This design was run with modified .lib files in place of the original ASAP7 PDK's. Gate delays, capacitances and power were changed (see the excerpt below), so these are not the results of the original ASAP7. The PDK's .lef, .gds and wire RC files are unchanged.

### src/rtl/vmem_arbiter.sv
// Single-owner port controller for the 16x16 video RAM: display, game port and clear engine.
// Optional build macro VMEM_CHECKER_CLEAR_EN makes the clear sweep write a checkerboard instead of zeros.
module vmem_arbiter #(
    parameter int unsigned CPU_MAX_WAIT = 4
) (
    input  logic       clk,
    input  logic       rst,
    input  logic       disp_req,
    input  logic [3:0] disp_x,
    input  logic [3:0] disp_y,
    output logic       disp_gnt,
    output logic       disp_rvalid,
    output logic       disp_rdata,
    input  logic       cpu_req,
    input  logic       cpu_we,
    input  logic [3:0] cpu_x,
    input  logic [3:0] cpu_y,
    input  logic       cpu_wdata,
    output logic       cpu_gnt,
    output logic       cpu_rvalid,
    output logic       cpu_rdata,
    input  logic       clr_start,
    output logic       clr_busy,
    output logic       clr_done,
    output logic [3:0] mem_x,
    output logic [3:0] mem_y,
    output logic       mem_we,
    output logic       mem_wdata,
    input  logic       mem_rdata
);

    localparam logic [3:0] MAX_WAIT = 4'(CPU_MAX_WAIT);

    typedef enum logic {
        NORMAL,
        CLEAR
    } state_e;

    state_e     state_q, state_d;
    logic [7:0] cnt_q, cnt_d;
    logic [3:0] wait_q, wait_d;
    logic       disp_rvalid_q, disp_rvalid_d;
    logic       cpu_rvalid_q, cpu_rvalid_d;
    logic       clr_done_q, clr_done_d;
    logic       arb_en;
    logic       clr_wdata;

    // Grants only exist in NORMAL and never while reset is asserted.
    assign arb_en   = (state_q == NORMAL) && !rst;
    assign cpu_gnt  = arb_en && cpu_req && (!disp_req || (wait_q == MAX_WAIT));
    assign disp_gnt = arb_en && disp_req && !cpu_gnt;

`ifdef VMEM_CHECKER_CLEAR_EN
    assign clr_wdata = cnt_q[0] ^ cnt_q[4];
`else
    assign clr_wdata = 1'b0;
`endif

    always_comb begin
        mem_x     = '0;
        mem_y     = '0;
        mem_we    = 1'b0;
        mem_wdata = 1'b0;
        if (!rst) begin
            if (state_q == CLEAR) begin
                mem_x     = cnt_q[3:0];
                mem_y     = cnt_q[7:4];
                mem_we    = 1'b1;
                mem_wdata = clr_wdata;
            end else if (cpu_gnt) begin
                mem_x     = cpu_x;
                mem_y     = cpu_y;
                mem_we    = cpu_we;
                mem_wdata = cpu_wdata;
            end else if (disp_gnt) begin
                mem_x = disp_x;
                mem_y = disp_y;
            end
        end
    end

    always_comb begin
        state_d    = state_q;
        cnt_d      = cnt_q;
        clr_done_d = 1'b0;
        case (state_q)
            NORMAL: begin
                if (clr_start) begin
                    state_d = CLEAR;
                    cnt_d   = '0;
                end
            end
            CLEAR: begin
                cnt_d = cnt_q + 8'd1;
                if (cnt_q == 8'hFF) begin
                    state_d    = NORMAL;
                    clr_done_d = 1'b1;
                end
            end
            default: state_d = NORMAL;
        endcase

        // Refused cycles keep counting during a sweep, but grants stay blocked there.
        wait_d = wait_q;
        if (!cpu_req || cpu_gnt) begin
            wait_d = '0;
        end else if (wait_q != MAX_WAIT) begin
            wait_d = wait_q + 4'd1;
        end

        disp_rvalid_d = disp_gnt;
        cpu_rvalid_d  = cpu_gnt && !cpu_we;
    end

    always_ff @(posedge clk) begin
        if (rst) begin
            state_q       <= NORMAL;
            cnt_q         <= '0;
            wait_q        <= '0;
            disp_rvalid_q <= 1'b0;
            cpu_rvalid_q  <= 1'b0;
            clr_done_q    <= 1'b0;
        end else begin
            state_q       <= state_d;
            cnt_q         <= cnt_d;
            wait_q        <= wait_d;
            disp_rvalid_q <= disp_rvalid_d;
            cpu_rvalid_q  <= cpu_rvalid_d;
            clr_done_q    <= clr_done_d;
        end
    end

    assign clr_busy    = (state_q == CLEAR);
    assign clr_done    = clr_done_q;
    assign disp_rvalid = disp_rvalid_q;
    assign cpu_rvalid  = cpu_rvalid_q;
    assign disp_rdata  = disp_rvalid_q & mem_rdata;
    assign cpu_rdata   = cpu_rvalid_q & mem_rdata;

endmodule

### config.mk
export PLATFORM = asap7
export DESIGN_NAME = vmem_arbiter
export DESIGN_NICKNAME = d
export VERILOG_FILES = /design/src/rtl/vmem_arbiter.sv
export SDC_FILE = /design/constraint.sdc
export NUM_CORES = 1
export LEC_CHECK = 0
export BUFFER_PORTS_ARGS = -buffer_cell BUFx2_ASAP7_75t_R
export CELL_PAD_IN_SITES_DETAIL_PLACEMENT = 1
export CELL_PAD_IN_SITES_GLOBAL_PLACEMENT = 2
export CORE_UTILIZATION = 30
export CORNER = TC
export CTS_BUF_LIST = BUFx8_ASAP7_75t_R
export CTS_CLUSTER_SIZE = 8
export DETAILED_ROUTE_END_ITERATION = 12
export PLACE_DENSITY_LB_ADDON = 0.1
export SLEW_MARGIN = 10
export SYNTH_ARGS = -nofsm -noshare
export SYNTH_HDL_FRONTEND = slang
export SYNTH_SLANG_ARGS = --single-unit
export TC_NLDM_LIB_FILES = /design/modified/asap7sc7p5t_AO_RVT_TT_nldm_211120.lib /design/modified/asap7sc7p5t_INVBUF_RVT_TT_nldm_220122.lib /design/modified/asap7sc7p5t_OA_RVT_TT_nldm_211120.lib /design/modified/asap7sc7p5t_SIMPLE_RVT_TT_nldm_211120.lib /design/modified/asap7sc7p5t_SEQ_RVT_TT_nldm_220123.lib
### constraint.sdc
# times in ps, capacitances in fF
create_clock -name clk -period 445 [get_ports clk]
set_input_delay 66.75 -clock clk [delete_from_list [all_inputs] [get_ports clk]]
set_output_delay 66.75 -clock clk [all_outputs]
set_load 0.5 [all_outputs]
### asap7_excerpts/config.mk
# From asap7/config.mk (excerpt)
# The design's config.mk overrides what is set with ?=.
export DONT_USE_CELLS          = *x1p*_ASAP7* *xp*_ASAP7*
export DONT_USE_CELLS          += SDF* ICG*
export MIN_ROUTING_LAYER       ?= M2
export MIN_CLK_ROUTING_LAYER   ?= M4
export MAX_ROUTING_LAYER       ?= M7
### asap7_excerpts/tech.lef
# From asap7/lef/asap7_tech_1x_201209.lef (excerpt)
LAYER M1
  TYPE ROUTING ;
  DIRECTION VERTICAL ;
  PITCH 0.036 ;
  WIDTH 0.018 ;
END M1
LAYER M2
  TYPE ROUTING ;
  DIRECTION HORIZONTAL ;
  WIDTH 0.018 ;
  PITCH 0.045 0.036 ;
END M2
LAYER M3
  TYPE ROUTING ;
  DIRECTION VERTICAL ;
  PITCH 0.036 ;
  WIDTH 0.018 ;
END M3
LAYER M4
  TYPE ROUTING ;
  DIRECTION HORIZONTAL ;
  PITCH 0.048 ;
  WIDTH 0.024 ;
END M4
LAYER M5
  TYPE ROUTING ;
  DIRECTION VERTICAL ;
  PITCH 0.048 ;
  WIDTH 0.024 ;
END M5
LAYER M6
  TYPE ROUTING ;
  DIRECTION HORIZONTAL ;
  PITCH 0.064 ;
  WIDTH 0.032 ;
END M6
LAYER M7
  TYPE ROUTING ;
  DIRECTION VERTICAL ;
  PITCH 0.064 ;
  WIDTH 0.032 ;
  TYPE ROUTING ;
  DIRECTION VERTICAL ;
END M7
# From asap7/lef/asap7sc7p5t_28_R_1x_220121a.lef (excerpt)
SITE asap7sc7p5t
  CLASS CORE ;
  SIZE 0.054 BY 0.270 ;
END asap7sc7p5t
### asap7_excerpts/setRC.tcl
# From asap7/setRC.tcl (excerpt)
# kohm/um and fF/um, for estimates until the routed wires are extracted.
set_layer_rc -layer M2 -resistance 4.62311E-02 -capacitance 1.84542E-01
set_layer_rc -layer M3 -resistance 3.63251E-02 -capacitance 1.53955E-01
set_layer_rc -layer M4 -resistance 2.03083E-02 -capacitance 1.89434E-01
set_layer_rc -layer M5 -resistance 1.93005E-02 -capacitance 1.71593E-01
set_layer_rc -layer M6 -resistance 1.18619E-02 -capacitance 1.76146E-01
set_layer_rc -layer M7 -resistance 1.25311E-02 -capacitance 1.47030E-01
set_wire_rc -signal -resistance 3.23151E-02 -capacitance 1.73323E-01
set_wire_rc -clock -resistance 5.13971E-02 -capacitance 1.44549E-01
### asap7_excerpts/modified/cells.lib
/* modified .lib: these are not the original PDK's values */
/* Excerpt of the modified library that the flow read. It holds, for a selection of cell families,
   the type with the most instances after synthesis of the first run. It also covers part of the
   worst setup path after layout of the first run. Delay tables are given for some arcs of that
   path, cut to the rows and columns near its slews and loads. Where several tables fit an arc's
   edges, the slowest sets its delay; tables that set no delay on this path are left out. Further
   tables are examples, with their first few index points only. All files have the units and
   conditions of the first. Other cells, attributes and tables are omitted. */
/* /design/modified/asap7sc7p5t_AO_RVT_TT_nldm_211120.lib (modified) */
library (asap7sc7p5t_AO_RVT_TT_nldm_211120) {
  delay_model : table_lookup;
  capacitive_load_unit (1,ff);
  leakage_power_unit : "1pW";
  time_unit : "1ps";
  voltage_unit : "1V";
  nom_voltage : 0.7;
  lu_table_template (delay_template_7x7_x1) {
    variable_1 : input_net_transition;
    variable_2 : total_output_net_capacitance;
  }
  power_lut_template (power_template_7x7_x1) {
    variable_1 : input_transition_time;
    variable_2 : total_output_net_capacitance;
  }
  cell (AO21x1_ASAP7_75t_R) {
    area : 0.08748;
    leakage_power () {
      value : 146.813;
    }
    pin (Y) {
      direction : output;
      function : "(A1 * A2) + (B)";
      internal_power () {
        related_pin : "B";
        when : "(!A1 * !A2)";
        rise_power (power_template_7x7_x1) {
          index_1 ("5, 10, 20");
          index_2 ("0.72, 1.44");
          values ( \
            "0.102083, 0.106177", \
            "0.0978811, 0.101744", \
            "0.0937644, 0.0970203" \
          );
        }
      }
    }
    pin (A1) {
      direction : input;
      capacitance : 0.622748;
    }
    pin (A2) {
      direction : input;
      capacitance : 0.638422;
    }
    pin (B) {
      direction : input;
      capacitance : 0.639225;
    }
  }
  cell (AO222x2_ASAP7_75t_R) {
    area : 0.17496;
    pin (Y) {
      direction : output;
      function : "(A1 * A2) + (B1 * B2) + (C1 * C2)";
      timing () {
        related_pin : "B1";
        timing_sense : positive_unate;
        timing_type : combinational;
        when : "(A1 * !A2 * B2 * C1 * !C2)";
        cell_fall (delay_template_7x7_x1) {
          index_1 ("10, 20, 40, 80");
          index_2 ("1.44, 2.88");
          values ( \
            "81.012, 89.3612", \
            "85.4301, 93.743", \
            "94.7663, 103.107", \
            "111.668, 120.211" \
          );
        }
      }
    }
    pin (A1) {
      direction : input;
      capacitance : 0.613714;
    }
    pin (A2) {
      direction : input;
      capacitance : 0.576426;
    }
    pin (B1) {
      direction : input;
      capacitance : 0.609726;
    }
    pin (B2) {
      direction : input;
      capacitance : 0.558932;
    }
    pin (C1) {
      direction : input;
      capacitance : 0.659841;
    }
    pin (C2) {
      direction : input;
      capacitance : 0.611281;
    }
  }
}
/* /design/modified/asap7sc7p5t_INVBUF_RVT_TT_nldm_220122.lib (modified) */
library (asap7sc7p5t_INVBUF_RVT_TT_nldm_211120) {
  lu_table_template (delay_template_7x7_x1) {
    variable_1 : input_net_transition;
    variable_2 : total_output_net_capacitance;
  }
  power_lut_template (power_template_7x7_x1) {
    variable_1 : input_transition_time;
    variable_2 : total_output_net_capacitance;
  }
  cell (BUFx2_ASAP7_75t_R) {
    area : 0.0729;
    leakage_power () {
      value : 139.155;
    }
    pin (Y) {
      direction : output;
      function : "A";
    }
    pin (A) {
      direction : input;
      capacitance : 0.496879;
    }
  }
  cell (BUFx3_ASAP7_75t_R) {
    area : 0.08748;
    pin (Y) {
      direction : output;
      function : "A";
      timing () {
        related_pin : "A";
        timing_sense : positive_unate;
        timing_type : combinational;
        cell_fall (delay_template_7x7_x1) {
          index_1 ("10, 20, 40");
          index_2 ("1.44, 2.88");
          values ( \
            "27.866, 31.2609", \
            "33.4742, 36.8393", \
            "42.9075, 46.4476" \
          );
        }
      }
    }
    pin (A) {
      direction : input;
      capacitance : 0.585519;
    }
  }
  cell (INVx1_ASAP7_75t_R) {
    area : 0.04374;
    leakage_power () {
      value : 51.6704;
    }
    pin (Y) {
      direction : output;
      function : "!A";
      internal_power () {
        related_pin : "A";
        rise_power (power_template_7x7_x1) {
          index_1 ("5, 10");
          index_2 ("0.72, 1.44");
          values ( \
            "0.216405, 0.222067", \
            "0.206902, 0.212244" \
          );
        }
      }
    }
    pin (A) {
      direction : input;
      capacitance : 0.595131;
    }
  }
  cell (INVx2_ASAP7_75t_R) {
    area : 0.05832;
    pin (Y) {
      direction : output;
      function : "!A";
      timing () {
        related_pin : "A";
        timing_sense : negative_unate;
        timing_type : combinational;
        cell_fall (delay_template_7x7_x1) {
          index_1 ("40, 80, 160");
          index_2 ("1.44, 2.88");
          values ( \
            "20.2857, 27.8123", \
            "26.4674, 36.8788", \
            "34.1206, 48.5211" \
          );
        }
      }
    }
    pin (A) {
      direction : input;
      capacitance : 1.1451;
    }
  }
}
/* /design/modified/asap7sc7p5t_OA_RVT_TT_nldm_211120.lib (modified) */
library (asap7sc7p5t_OA_RVT_TT_nldm_211120) {
  lu_table_template (delay_template_7x7_x1) {
    variable_1 : input_net_transition;
    variable_2 : total_output_net_capacitance;
  }
  cell (OA21x2_ASAP7_75t_R) {
    area : 0.10206;
    leakage_power () {
      value : 288.072;
    }
    pin (Y) {
      direction : output;
      function : "(A1 * B) + (A2 * B)";
      timing () {
        related_pin : "A1";
        timing_sense : positive_unate;
        timing_type : combinational;
        cell_fall (delay_template_7x7_x1) {
          index_1 ("20, 40");
          index_2 ("2.88, 5.76");
          values ( \
            "56.6258, 67.0872", \
            "65.0388, 75.5748" \
          );
        }
      }
    }
    pin (A1) {
      direction : input;
      capacitance : 0.532497;
    }
    pin (A2) {
      direction : input;
      capacitance : 0.561495;
    }
    pin (B) {
      direction : input;
      capacitance : 0.549748;
    }
  }
}
/* /design/modified/asap7sc7p5t_SIMPLE_RVT_TT_nldm_211120.lib (modified) */
library (asap7sc7p5t_SIMPLE_RVT_TT_nldm_211120) {
  lu_table_template (delay_template_7x7_x1) {
    variable_1 : input_net_transition;
    variable_2 : total_output_net_capacitance;
  }
  cell (AND2x2_ASAP7_75t_R) {
    area : 0.08748;
    leakage_power () {
      value : 167.76;
    }
    pin (Y) {
      direction : output;
      function : "(A * B)";
      timing () {
        related_pin : "A";
        timing_sense : positive_unate;
        timing_type : combinational;
        cell_rise (delay_template_7x7_x1) {
          index_1 ("5, 10, 20");
          index_2 ("1.44, 2.88, 5.76");
          values ( \
            "31.3946, 37.1837, 47.2418", \
            "33.3515, 39.1232, 49.22", \
            "37.0813, 42.843, 52.9141" \
          );
        }
      }
    }
    pin (A) {
      direction : input;
      capacitance : 0.555825;
    }
    pin (B) {
      direction : input;
      capacitance : 0.60527;
    }
  }
  cell (NAND2x1_ASAP7_75t_R) {
    area : 0.08748;
    leakage_power () {
      value : 135.029;
    }
    pin (Y) {
      direction : output;
      function : "(!A) + (!B)";
      timing () {
        related_pin : "A";
        timing_sense : negative_unate;
        timing_type : combinational;
        cell_rise (delay_template_7x7_x1) {
          index_1 ("5, 10");
          index_2 ("0.72, 1.44");
          values ( \
            "10.9997, 14.1418", \
            "12.818, 16.0632" \
          );
        }
      }
    }
    pin (A) {
      direction : input;
      capacitance : 1.34665;
    }
    pin (B) {
      direction : input;
      capacitance : 1.34685;
    }
  }
  cell (NOR2x1_ASAP7_75t_R) {
    area : 0.08748;
    leakage_power () {
      value : 151.816;
    }
    pin (Y) {
      direction : output;
      function : "(!A * !B)";
      timing () {
        related_pin : "A";
        timing_sense : negative_unate;
        timing_type : combinational;
        cell_rise (delay_template_7x7_x1) {
          index_1 ("5, 10");
          index_2 ("0.72, 1.44");
          values ( \
            "10.1608, 13.2324", \
            "11.8069, 14.9027" \
          );
        }
      }
    }
    pin (A) {
      direction : input;
      capacitance : 1.06144;
    }
    pin (B) {
      direction : input;
      capacitance : 1.07821;
    }
  }
  cell (OR3x1_ASAP7_75t_R) {
    area : 0.08748;
    leakage_power () {
      value : 215.355;
    }
    pin (Y) {
      direction : output;
      function : "(A) + (B) + (C)";
    }
    pin (A) {
      direction : input;
      capacitance : 0.757132;
    }
    pin (B) {
      direction : input;
      capacitance : 0.707919;
    }
    pin (C) {
      direction : input;
      capacitance : 0.708285;
    }
  }
  cell (OR4x1_ASAP7_75t_R) {
    area : 0.10206;
    pin (Y) {
      direction : output;
      function : "(A) + (B) + (C) + (D)";
      timing () {
        related_pin : "B";
        timing_sense : positive_unate;
        timing_type : combinational;
        cell_fall (delay_template_7x7_x1) {
          index_1 ("20, 40");
          index_2 ("1.44, 2.88");
          values ( \
            "59.078, 68.442", \
            "65.6482, 75.0697" \
          );
        }
      }
    }
    pin (A) {
      direction : input;
      capacitance : 0.763104;
    }
    pin (B) {
      direction : input;
      capacitance : 0.706374;
    }
    pin (C) {
      direction : input;
      capacitance : 0.701155;
    }
    pin (D) {
      direction : input;
      capacitance : 0.726057;
    }
  }
  cell (XNOR2x2_ASAP7_75t_R) {
    area : 0.16038;
    leakage_power () {
      value : 409.209;
    }
    pin (Y) {
      direction : output;
      function : "(A * B) + (!A * !B)";
      timing () {
        related_pin : "A";
        timing_sense : positive_unate;
        timing_type : combinational;
        when : "B";
        cell_rise (delay_template_7x7_x1) {
          index_1 ("5, 10");
          index_2 ("1.44, 2.88");
          values ( \
            "42.4538, 49.6185", \
            "44.6922, 51.8559" \
          );
        }
      }
    }
    pin (A) {
      direction : input;
      capacitance : 0.972655;
    }
    pin (B) {
      direction : input;
      capacitance : 0.940348;
    }
  }
}
/* /design/modified/asap7sc7p5t_SEQ_RVT_TT_nldm_220123.lib (modified) */
library (asap7sc7p5t_SEQ_RVT_TT_nldm_220123) {
  lu_table_template (delay_template_7x7) {
    variable_1 : input_net_transition;
    variable_2 : total_output_net_capacitance;
  }
  power_lut_template (passive_power_template_7x1) {
    variable_1 : input_transition_time;
  }
  cell (DFFHQNx1_ASAP7_75t_R) {
    area : 0.2916;
    leakage_power () {
      value : 447.987;
    }
    pin (QN) {
      direction : output;
      function : "IQN";
      timing () {
        related_pin : "CLK";
        timing_sense : non_unate;
        timing_type : rising_edge;
        cell_rise (delay_template_7x7) {
          index_1 ("10, 20, 40");
          index_2 ("0.72, 1.44, 2.88");
          values ( \
            "70.0003, 77.0252, 88.456", \
            "74.6922, 81.7191, 93.1487", \
            "82.4694, 89.4995, 100.937" \
          );
        }
      }
    }
    pin (CLK) {
      direction : input;
      capacitance : 0.512715;
      internal_power () {
        when : "(!D * !QN)";
        fall_power (passive_power_template_7x1) {
          index_1 ("5, 10, 20");
          values ( \
            "0.734511, 0.730118, 0.722568" \
          );
        }
      }
    }
    pin (D) {
      direction : input;
      capacitance : 0.603528;
    }
    ff (IQN,IQNN) {
      clocked_on : "CLK";
      next_state : "!D";
    }
  }
}
# results with the modified .lib
# ---- Yosys cells after proc, flatten, opt, wreduce, memory -nomap -nowiden
# Cells that the tools add are included.
dict set report totals {
  register_bits 16
  inputBits 24
  output_inout_bits 18
}
dict set report classes {
  add_sub_neg 2
  eq_ne 4
  n_mux 20
  n_bitwise 3
  n_reduce_logical 15
}
# op n
set ops {}
lappend ops {{$mux W4} 8}
lappend ops {{$pmux W8 S2} 1}
lappend ops {{$mux W1} 9}
lappend ops {{$add A8 B1 Y8 const B} 1}
lappend ops {{$eq A8 B8 Y1 const B} 1}
lappend ops {{$mux W8} 1}
lappend ops {{$logic_and A1 B1 Y1} 6}
lappend ops {{$logic_not A1 Y1} 5}
lappend ops {{$add A4 B1 Y4 const B} 1}
lappend ops {{$eq A4 B3 Y1 const B} 1}
lappend ops {{$ne A4 B3 Y1 const B} 1}
lappend ops {{$reduce_or A2 Y1} 2}
lappend ops {{$and A1 B1 Y1} 2}
lappend ops {{$logic_or A1 B1 Y1} 2}
lappend ops {{$ne A2 B2 Y1 const B} 1}
lappend ops {{$pmux W1 S2} 1}
lappend ops {{$not A1 Y1} 1}

# ---- Longest topological paths before layout
# Gate-level depths: netlist of the first run.
dict set report logic_depth {
  word_depth 10
  ltp_mapped 5
  depth_no_buf 4
}

# ---- Least setup slack after synthesis of the first run
# OpenSTA, ideal clock, no wires.
dict set report synth_path {
  path_kind {register to output}
  start {reg wait_q[0]}
  end {out mem_x[1]}
  arrival_time_ps 354.4
  setup_slack_ps 23.8
  stages_incl_launch_ff 6
  path_cell_list {DFFHQNx1 > AND2x2 > AO31x2 > AND4x2 > BUFx6f > AO222x2}
}
dict set report synth_via {
  elab_chain_cells 9
}
# element line
set synth_rtl {}
lappend synth_rtl {{start, declared} 41} ;# logic [3:0] wait_q, wait_d;
lappend synth_rtl {{start signal, assigned} 126} ;# wait_q <= wait_d;
lappend synth_rtl {{$eq A4 B3 Y1 (*)} 50} ;# assign cpu_gnt = arb_en && cpu_req && (!disp_req || (wait_q == MAX_WAIT));
lappend synth_rtl {{$logic_or A1 B1 Y1 (*)} 50}
lappend synth_rtl {{$logic_and A1 B1 Y1 (*)} 50}
lappend synth_rtl {{net cpu_gnt} 19} ;# output logic cpu_gnt,
lappend synth_rtl {{$logic_not A1 Y1} 51} ;# assign disp_gnt = arb_en && disp_req && !cpu_gnt;
lappend synth_rtl {{$logic_and A1 B1 Y1} 51}
lappend synth_rtl {{$mux W4} 75} ;# end else if (disp_gnt) begin
lappend synth_rtl {{$mux W4 (*)} 70} ;# end else if (cpu_gnt) begin
lappend synth_rtl {{$mux W4 (*)} 65} ;# if (state_q == CLEAR) begin
lappend synth_rtl {{$mux W4 (*)} 64} ;# if (!rst) begin
lappend synth_rtl {{end, declared} 25} ;# output logic [3:0] mem_x,
# Mark *: on every way through the listed nets, which the timed path passes. The rest lies on a longest branch.

# ---- Worst setup path after layout of the first run
dict set report layout_path {
  start {reg wait_q[3]}
  end {out mem_x[3]}
}
dict set report layout_via {
  elab_chain_cells 9
}
# element line
set layout_rtl {}
lappend layout_rtl {{$eq A4 B3 Y1 (*)} 50}
lappend layout_rtl {{$logic_or A1 B1 Y1 (*)} 50}
lappend layout_rtl {{$logic_and A1 B1 Y1 (*)} 50}
lappend layout_rtl {{$logic_not A1 Y1} 51}
lappend layout_rtl {{$logic_and A1 B1 Y1} 51}
lappend layout_rtl {{$mux W4} 75}
lappend layout_rtl {{$mux W4 (*)} 70}
lappend layout_rtl {{$mux W4 (*)} 65}
lappend layout_rtl {{$mux W4 (*)} 64}
# Mark *: on every way between the ends. The rest lies on a longest branch, timed or not.

# ---- Use of the excerpt's cells after synthesis of the first run
# cell n area_um2
set synth_cell_usage {}
lappend synth_cell_usage {INVx1 18 0.787}
lappend synth_cell_usage {DFFHQNx1 16 4.666}
lappend synth_cell_usage {AO21x1 9 0.787}
lappend synth_cell_usage {AND2x2 8 0.700}
lappend synth_cell_usage {AO222x2 7 1.225}
lappend synth_cell_usage {OR3x1 7 0.612}
lappend synth_cell_usage {OR4x1 6 0.612}
lappend synth_cell_usage {OA21x2 4 0.408}
lappend synth_cell_usage {BUFx2 4 0.292}
lappend synth_cell_usage {NAND2x1 3 0.262}
lappend synth_cell_usage {NOR2x1 3 0.262}
lappend synth_cell_usage {INVx2 2 0.117}
lappend synth_cell_usage {XNOR2x2 1 0.160}
lappend synth_cell_usage {{other types (13)} 24 2.989}
lappend synth_cell_usage {{all cells} 112 13.880}

# ---- Cell delays on the worst setup path of the routed design of the first run
# Loads are pin plus wire capacitance. Wire resistance can move a delay away from a plain table lookup.
dict set report layout_path_start {
  path_kind {register to output}
  launch_clock_arrival_ps 69.2
}
# cell arc edge_in_out wire_delay_in_ps input_slew_ps fanout output_load_fF cell_delay_ps
set layout_path_arcs {}
lappend layout_path_arcs {DFFHQNx1 CLK->QN rise->rise 0.0 21.8 2 2.11 87.6}
lappend layout_path_arcs {INVx2 A->Y rise->fall 0.3 44.6 2 1.73 22.5}
lappend layout_path_arcs {OR4x1 B->Y fall->fall 0.2 25.5 3 2.53 67.8}
lappend layout_path_arcs {OA21x2 A1->Y fall->fall 0.2 39.0 5 3.87 68.0}
lappend layout_path_arcs {AO222x2 B1->Y fall->fall 0.6 37.6 1 0.86 90.3}
lappend layout_path_arcs {BUFx3 A->Y fall->fall 0.1 26.4 1 0.63 34.6}
dict set report layout_path_end {
  arrival_time_ps 441.5
  required_time_ps 378.3
  setup_slack_ps -63.2
}

# results with the modified .lib
==> results of run 1 <==
[cell families (layout without fill, tap and decap cells)]
family,Yosys count,count (layout),share of synthesized area
AO/OA/AOI/OAI,33,34,0.3025
buffers and inverters,27,84,0.1124
flip-flops,16,16,0.3361
AND/OR/NAND/NOR,34,35,0.2258
XOR/XNOR,2,2,0.02311
[synth_stat cells]
cell type  count
AND5x1         1
AND4x2         1
INVx1         18
INVx3          1
AOI211x1       2
AND2x2         8
DFFHQNx1      16
AO31x2         1
INVx2          2
NOR2x1         3
AND3x1         4
AOI21x1        5
AO222x2        7
NAND2x1        3
OR4x1          6
XOR2x2         1
OA21x2         4
OR3x1          7
AO21x1         9
OAI21x1        3
BUFx6f         2
BUFx2          4
AND3x2         1
OA211x2        1
XNOR2x2        1
AO221x1        1
[area by class of cell]
type | instances | area [sq um]
Fill cell | 321 | 23.43
Inverter | 21 | 1.006
Tap cell | 48 | 1.400
Clock buffer | 3 | 0.5249
Timing Repair Buffer | 59 | 4.782
Sequential cell | 16 | 4.666
Multi-Input combinational cell | 71 | 7.873
Clock inverter | 1 | 0.05832
[how the worst min path moves through the flow]
stage,startpoint,to,slack [ps],cells past startpoint
after floorplan,cpu_we,cpu_rvalid,89,2
after global placement,cnt_q[7],clr_done,118,2
after detailed placement,cnt_q[7],clr_done,119,2
after CTS,cpu_we,cpu_rvalid,45,3
after global routing,cpu_we,cpu_rvalid,44,3
final,cpu_we,cpu_rvalid,43,3
[layer usage]
layer / part of all wire / wire (microns) / GRT usage
M6: 0 / 0 / 0
M3: 0.41 / 162 / 0.1142
M7: 0 / 0 / 0
M5: 0.028 / 11 / 0.02357
M2: 0.46 / 183 / 0.1520
M4: 0.093 / 37 / 0.02466
[worst max-delay path, cell delays in order, from the launching register on]
cell      delay (ps)
DFFHQNx1          88
INVx2             22
OR4x1             68
OA21x2            68
AO222x2           90
BUFx3             35
[sequential cells by signal, summed over array words and instances (netlist names)]
register	flops
clr_busy	1
clr_done	1
cnt_q	8
cpu_rvalid	1
disp_rvalid	1
wait_q	4
[power groups by stage]
| stage | Clock [uW] | Sequential, uW | Combinational [uW] |
|---|---|---|---|
| floorplan | 0 | 58.2 | 12.1 |
| global placement | 0 | 58.7 | 19.8 |
| detailed placement | 0 | 58.7 | 20.0 |
| CTS | 39.7 | 56.4 | 21.3 |
| global route | 41.2 | 56.5 | 23.0 |
| finish | 39.5 | 56.4 | 21.9 |
[per-stage QoR]
step	setup slack, ps	utilization
floorplan	23.83	-
global placement	3.833	0.4257
detailed placement	-7.800	0.4257
CTS	-65.98	0.4520
global route	-72.88	0.4643
finish	-63.21	0.4643
[timing repair]
action | CTS | global route
pin swaps | 8 | 13
cloned | 2 | 0
gates resized for setup | 7 | 7
setup endpoints to repair | 12 | 11
setup buffers | 3 | 5
==> flow_summary_export.csv, run 1 <==
group,metric,value,unit
setup_path,cp-startpoint,"wait_q[3]",
setup_path,rrSetupSlack,47,ps
synth,synth_area_leaders,"DFFHQNx1, AO222x2, AO21x1",
clock_tree,clk_pin_slew,22,ps
drt,detail_route.iter0.violations,50,
power_and_ir_drop,power_frac_comb,0.186,
sta,holdWs,43.10,ps
clock_tree,insertion_delay,69,ps
power_and_ir_drop,p_int,91.53,uW
synth,avgSynthCellArea,0.1239,sq um
clock_tree,cts_tree,"done",
worst_hold_path,hp-class,"input port to register",
die,start_util,0.3173,
sta,rsz0062_at_grt,"yes",
sta,setup_tns,-554.4,ps
drt,drt_wl_total,396,microns
sta,skew,2.181,ps
sta,worst_slew_pin_slew,120.5,ps
finish,final_cell_mix,"BUFx2, BUFx3, INVx1, DFFHQNx1, AO21x1",
drt,wl_per_cell,1.808,microns
die,die_area,77.46,sq um
power_and_ir_drop,p_switching,26.34,uW
drt,firstDrtPassIters,3,
finish,layout.cells.non_filler,219,
drt,vias,1287,
synth,synth_warnings,1,
setup_path,crit_path_end_kind,"output pin",
finish,final_common_cell,"BUFx2",
die,fp.dieW,8.801,microns
setup_path,arrival,441,ps
power_and_ir_drop,vdd_ir_drop_max,0.001290,V
sta,fmax,1968,MHz
drt,drcViolationCount,0,
synth,syn_inst,112,
setup_path,r2r_start,"wait_q[0]",
synth,synthesis.area,13.88,sq um
setup_path,start_kind,"register",
clock_tree,hold_buffers,0,
sta,hold_viol,0,
sta,fin_crit_sh,1.142,
die,rows,24,
placement,placed_area,18.62,sq um
synth,synth_area_leader_cell,"DFFHQNx1",
synth,ys_seq_elements,16,
drt,via_per_inst,5.877,
synth,syn_nets,136,
clock_tree,ctsHtreeMaxLevel,1,
run_status,violations,"negative setup slack",
placement,dp.cells,205,
sta,slew_headroom,0.6235,
setup_path,endpoint,"mem_x[3]",
finish,n_antenna_cell,0,
run_status,status,"finished with violations",
power_and_ir_drop,seq_power_share,0.479,
setup_path,critPathRequiredTime,378,ps
finish,drive_gt1_frac,0.5556,
sta,finalWorstSetupSlack,-63.21,ps
placement,port-buffer-count,41,
power_and_ir_drop,leakagePower,0.02635,uW
finish,nets,196,
synth,ys_seq_area_frac,0.3361,
synth,yosysTopAreaCellShare,0.3361,
setup_path,crit_type,"register to output pin",
setup_path,path_max_fanout,5,
run,drv_cap,0,
clock_tree,clockRootBuffer,"BUFx8",
global_routing,grt_pass1_wl,619,microns
sta,slew_viol_final,0,
global_routing,overflow,0,
power_and_ir_drop,p_per_area,5805,nW/um^2
global_routing,grt_start_max_net_pins,11,
power_and_ir_drop,p_total,117.9,uW
drt,postRouteAntennaNets,0,
setup_path,rr_endpoint,"wait_q[3]",
synth,post_synth_num_cell_types,26,
clock_tree,clock_path_buffers,2,
finish,area_delta_synth_final,46.32,%
clock_tree,cts_buffers,3,
placement,dp_hpwl,302.5,microns
power_and_ir_drop,p_clk_frac,0.335,
global_routing,track_usage,0.06434,
placement,place_congestion,0.4989,
die,design.core.area,43.74,sq um
die,io_pins,42,
die,die_h,8.801,microns
clock_tree,cts.sinks,16,
sta,finalCriticalPeriod,508.2,ps
sta,setup_violations,10,
power_and_ir_drop,swShare,0.2234,
global_routing,grt_pass1_vias,1249,
finish,finalInstanceArea,20.31,sq um
setup_path,rr_worst_depth,6,
(Power assumes the default switching activity.)
==> run 2: changes to the inputs <==
--- a/config.mk
+++ b/config.mk
@@ -8,7 +8,7 @@
 export BUFFER_PORTS_ARGS = -buffer_cell BUFx2_ASAP7_75t_R
 export CELL_PAD_IN_SITES_DETAIL_PLACEMENT = 1
 export CELL_PAD_IN_SITES_GLOBAL_PLACEMENT = 2
-export CORE_UTILIZATION = 30
+export CORE_UTILIZATION = 27
 export CORNER = TC
 export CTS_BUF_LIST = BUFx8_ASAP7_75t_R
 export CTS_CLUSTER_SIZE = 8
==> constraint.sdc (replaced) <==
# times in ps, capacitances in fF
create_clock -name clk -period 459 [get_ports clk]
set_input_delay 68.85 -clock clk [delete_from_list [all_inputs] [get_ports clk]]
set_output_delay 68.85 -clock clk [all_outputs]
set_load 0.5 [all_outputs]
# results with the modified .lib
==> run 2 against run 1 <==
The flow still finishes with violations (negative setup slack). Critical path depth unchanged. Highest routed layer unchanged. Largest cell class unchanged. Combinational power decreased by 6%. Cell count decreased by 1.8%. Die area increased by 8.5%.
==> flow_summary_export.csv, run 2 (synthesized netlist as in run 1, its figures left out) <==
group,metric,value,unit
run_status,status,"finished with violations",
run_status,violations,"negative setup slack",
clock_tree,ctsHtreeMaxLevel,1,
die,die_area,84.07,sq um
placement,dp_hpwl,291.7,microns
power_and_ir_drop,p_switching,24.24,uW
power_and_ir_drop,seq_power_share,0.490,
setup_path,crit_path_end_kind,"output pin",
drt,drt_wl_total,387,microns
die,start_util,0.2774,
sta,skew,2.426,ps
drt,vias,1220,
finish,final_cell_mix,"BUFx2, INVx1, BUFx3",
die,rows,26,
drt,drcViolationCount,0,
clock_tree,insertion_delay,69,ps
sta,setup_violations,10,
clock_tree,cts_buffers,3,
drt,wl_per_cell,1.800,microns
sta,finalWorstSetupSlack,-69.76,ps
finish,final_common_cell,"BUFx2",
sta,rsz0062_at_grt,"yes",
clock_tree,cts.sinks,16,
run,drv_cap,0,
setup_path,arrival,460,ps
sta,fin_crit_sh,1.152,
finish,n_antenna_cell,0,
finish,largest_reg_flops,8,
sta,hold_viol,0,
finish,top_register,"cnt_q",
finish,final_util,0.3931,
power_and_ir_drop,p_int,87.12,uW
clock_tree,hold_buffers,0,
die,io_pins,42,
sta,slew_headroom,0.6509,
setup_path,start_kind,"register",
die,fp.dieW,9.169,microns
sta,finalCriticalPeriod,528.8,ps
drt,firstDrtPassIters,2,
clock_tree,cts_tree,"done",
die,design.core.area,50.04,sq um
sta,fmax,1891,MHz
drt,postRouteAntennaNets,0,
power_and_ir_drop,leakagePower,0.02474,uW
setup_path,crit_type,"register to output pin",
setup_path,critPathRequiredTime,390,ps
finish,finalInstanceArea,19.67,sq um
finish,nFillCells,355,
global_routing,track_usage,0.05782,
setup_path,path_max_fanout,5,
sta,holdWs,48.19,ps
power_and_ir_drop,vdd_ir_drop_max,0.001225,V
finish,nets,189,
power_and_ir_drop,power_frac_comb,0.184,
placement,port-buffer-count,41,
global_routing,grt_pass1_wl,613,microns
clock_tree,clk_pin_slew,21,ps
clock_tree,clock_path_buffers,2,
power_and_ir_drop,p_per_area,5663,nW/um^2
power_and_ir_drop,p_clk_frac,0.325,
finish,multi_input_area,7.873,sq um
placement,placed_area,18.74,sq um
finish,final-seq-area,4.666,sq um
finish,area_delta_synth_final,41.70,%
global_routing,grt_start_max_net_pins,11,
worst_hold_path,hp-class,"input port to register",
die,die_h,9.169,microns
sta,slew_viol_final,0,
finish,largestRegisters,"cnt_q x8, wait_q x4",
global_routing,grt_pass1_vias,1244,
global_routing,overflow,0,
drt,via_per_inst,5.674,
sta,worst_slew_pin_slew,111.7,ps
finish,drive_gt1_frac,0.5215,
drt,detail_route.iter0.violations,17,
clock_tree,clockRootBuffer,"BUFx8",
power_and_ir_drop,swShare,0.2176,
placement,place_congestion,0.5199,
run 2: routing by layer:
metal  vias up  GRT usage  routed length (microns)
M6           0          0                        0
M2         630     0.1190                      154
M5           0    0.03053                       29
M4          30    0.01772                       16
M3          55     0.1141                      186
M7           -          0                        0
M1         505          -                        -
run 2: final timing paths:
| path | startpoint | end | slack (ps) | cells past startpoint |
|---|---|---|---|---|
| setup reg to reg | clr_busy | cnt_q[3] | 78 | 5 |
| hold reg to reg | cnt_q[2] | cnt_q[2] | 124 | 1 |
| hold / removal | cpu_we | cpu_rvalid | 48 | 3 |
| setup / recovery | wait_q[1] | mem_y[3] | -70 | 5 |
run 2: critical path: stages (launching register included):
cell	delay (ps)
DFFHQNx1	104
INVx3	22
OR4x1	64
OA21x2	72
AO222x2	94
BUFx3	34
run 2: power by group through the flow:
stage	Clock (uW)	Combinational, uW	Sequential, uW
after detailed placement	0	19.7	56.8
after CTS	36.8	20.9	54.6
after floorplan	0	11.8	56.5
after global placement	0	19.5	56.7
final	36.2	20.5	54.6
after global routing	38.2	21.7	54.7
run 2: final cells by class:
class,count,area share
multi-input combinational,71,0.4003
sequential,16,0.2372
timing repair buffer,52,0.2090
tap,52,0.07709
inverter,21,0.04967
clock buffer,3,0.02669
run 2: metrics by stage:
step / instances / worst slack, ps / TNS (ps) / power [uW]
final: 215 / -69.76 / -574.4 / 111.4
after global routing: 215 / -81.62 / -696.9 / 114.5
after CTS: 215 / -69.95 / -588.5 / 112.4
after detailed placement: 209 / -1.632 / -3.401 / 76.44
after global placement: 209 / 6.035 / 0 / 76.26
after floorplan: 112 / 35.73 / 0 / 68.23
run 2: what timing repair did:
| action | 4_1_cts | 5_1_grt |
|---|---|---|
| gates resized for setup | 8 | 0 |
| setup buffers | 1 | 0 |
| setup endpoints to repair | 11 | 11 |
| pin swaps | 5 | 0 |
| gates cloned | 2 | 0 |
==> run 3: changes to the inputs <==
==> constraint.sdc (replaced) <==
# times in ps, capacitances in fF
create_clock -name clk -period 459 [get_ports clk]
set_input_delay 22.95 -clock clk [delete_from_list [all_inputs] [get_ports clk]]
set_output_delay 22.95 -clock clk [all_outputs]
set_load 0.5 [all_outputs]
# results with the modified .lib
==> run 3 against run 2 <==
The run still ends with negative setup slack unresolved. Combinational power is 4% lower. Global-route usage hardly changed. Sequential share of layout area is 0.056 points higher. Cell count is 0.47% higher. Power is 1.5% higher. Worst hold slack worse by 28 ps. Clock skew is 0.20 ps lower. Critical path depth stayed put. Largest cell class unchanged. Highest routed layer unchanged.
==> flow_summary_export.csv, run 3 (synthesized netlist as in run 1, its figures left out) <==
group,metric,value,unit
power_and_ir_drop,leakagePower,0.02480,uW
placement,dp_hpwl,289.4,microns
setup_path,rr_worst_depth,5,
power_and_ir_drop,power_frac_comb,0.175,
setup_path,rr_endpoint,"wait_q[2]",
finish,largestRegisters,"cnt_q x8, wait_q x4",
run,drv_cap,0,
drt,postRouteAntennaNets,0,
setup_path,crit_path_end_kind,"output pin",
finish,final_util,0.3934,
sta,worst_slew_pin_slew,103.6,ps
drt,firstDrtPassIters,3,
drt,wl_per_cell,1.796,microns
run_status,status,"finished with violations",
power_and_ir_drop,p_clk_frac,0.338,
run_status,violations,"negative setup slack",
drt,via_per_inst,5.833,
finish,drive_gt1_frac,0.5366,
clock_tree,clockRootBuffer,"BUFx8",
clock_tree,cts_tree,"done",
finish,nets,189,
setup_path,rrSetupSlack,83,ps
drt,drcViolationCount,0,
drt,detail_route.iter0.violations,14,
sta,finalCriticalPeriod,479.5,ps
power_and_ir_drop,p_total,113.0,uW
power_and_ir_drop,p_int,87.78,uW
finish,final_cell_mix,"BUFx2, INVx1, BUFx3",
die,die_area,84.07,sq um
die,io_pins,42,
sta,setup_violations,7,
setup_path,path_max_fanout,6,
power_and_ir_drop,p_switching,25.19,uW
sta,rsz0062_at_grt,"yes",
finish,area_delta_synth_final,41.81,%
finish,final_common_cell,"BUFx2",
sta,slew_viol_final,0,
sta,fin_crit_sh,1.045,
global_routing,grt_pass1_wl,611,microns
power_and_ir_drop,p_per_area,5741,nW/um^2
finish,largest_reg_flops,8,
finish,top_register,"cnt_q",
sta,finalWorstSetupSlack,-20.46,ps
placement,port-buffer-count,41,
global_routing,grt_start_max_net_pins,11,
die,start_util,0.2774,
finish,nFillCells,340,
sta,slew_headroom,0.6762,
setup_path,endpoint,"mem_x[3]",
drt,drt_wl_total,388,microns
setup_path,crit_type,"register to output pin",
sta,fmax,2086,MHz
clock_tree,ctsHtreeMaxLevel,1,
setup_path,cp-startpoint,"wait_q[0]",
setup_path,start_kind,"register",
clock_tree,clock_path_buffers,2,
setup_path,arrival,457,ps
die,die_h,9.169,microns
die,design.core.area,50.04,sq um
sta,skew,2.224,ps
clock_tree,cts_buffers,3,
global_routing,overflow,0,
clock_tree,cts.sinks,16,
finish,n_antenna_cell,0,
die,rows,26,
drt,vias,1260,
die,fp.dieW,9.169,microns
global_routing,grt_pass1_vias,1302,
setup_path,r2r_start,"wait_q[0]",
power_and_ir_drop,vdd_ir_drop_max,0.001363,V
clock_tree,clk_pin_slew,21,ps
placement,place_congestion,0.5198,
worst_hold_path,hp-class,"input port to register",
power_and_ir_drop,seq_power_share,0.488,
placement,place_ws,30.16,ps
global_routing,track_usage,0.05775,
power_and_ir_drop,swShare,0.2229,
setup_path,critPathRequiredTime,436,ps
sta,hold_viol,0,
clock_tree,insertion_delay,69,ps
[run 3: cell count changes in the layout (fill, tap and decap cells not counted), sizes merged]
cell  delta
INV      +1
[run 3: per-stage QoR]
stage / cells / setup TNS, ps / hold slack, ps / area, sq um
2_1_floorplan: 112 / 0 / 45.67 / 13.88
5_1_grt: 216 / -218.9 / 22.53 / 19.68
6_report: 216 / -127.6 / 19.90 / 19.68
3_5_place_dp: 203 / 0 / 77.84 / 18.15
4_1_cts: 214 / -147.2 / 19.47 / 19.48
3_3_place_gp: 203 / 0 / 78.35 / 18.15
[run 3: worst min path at each step]
| stage | endpoint | slack [ps] | cells past startpoint | startpoint |
|---|---|---|---|---|
| detailed placement | cpu_rvalid | 78 | 3 | cpu_we |
| finish | cnt_q[0] | 20 | 3 | rst |
| global route | cnt_q[0] | 23 | 3 | rst |
| CTS | cnt_q[0] | 19 | 3 | rst |
| global placement | cpu_rvalid | 78 | 3 | cpu_we |
| floorplan | cpu_rvalid | 46 | 2 | cpu_we |
[run 3: final cells by class]
class | instances | area, sq um | share of cell area
tap | 52 | 1.516 | 0.07704
clock inverter | 1 | 0.05832 | 0.002963
inverter | 21 | 0.9914 | 0.05037
timing repair buffer | 52 | 4.039 | 0.2052
clock buffer | 3 | 0.5249 | 0.02667
multi-input combinational | 71 | 7.873 | 0.4000
sequential | 16 | 4.680 | 0.2378
[run 3: per-layer routing]
| metal | track usage | routed length (microns) |
|---|---|---|
| M6 | 0 | 0 |
| M2 | 0.09726 | 135 |
| M3 | 0.1247 | 195 |
| M7 | 0 | 0 |
| M5 | 0.03654 | 32 |
| M4 | 0.02203 | 24 |
[run 3: repair_timing]
action,4_1_cts,5_1_grt
setup buffers,4,2
hold endpoints to repair,1,0
setup endpoints to repair,10,10
hold buffers,1,0
gates cloned,2,0
resized for setup,8,2
pin swaps,3,7
[run 3: critical path, cell delays in order (launching register included)]
cell	delay, ps
DFFHQNx1	96
AND2x2	57
AO31x2	52
AND4x2	54
AO222x2	92
BUFx3	35
[run 3: power by group through the flow]
stage	Sequential (uW)	Combinational, uW	Clock, uW
finish	55.1	19.7	38.2
global route	55.2	20.8	40.4
CTS	55.1	19.8	38.8
detailed placement	57.3	17.9	0
global placement	57.3	17.8	0
floorplan	56.5	11.8	0
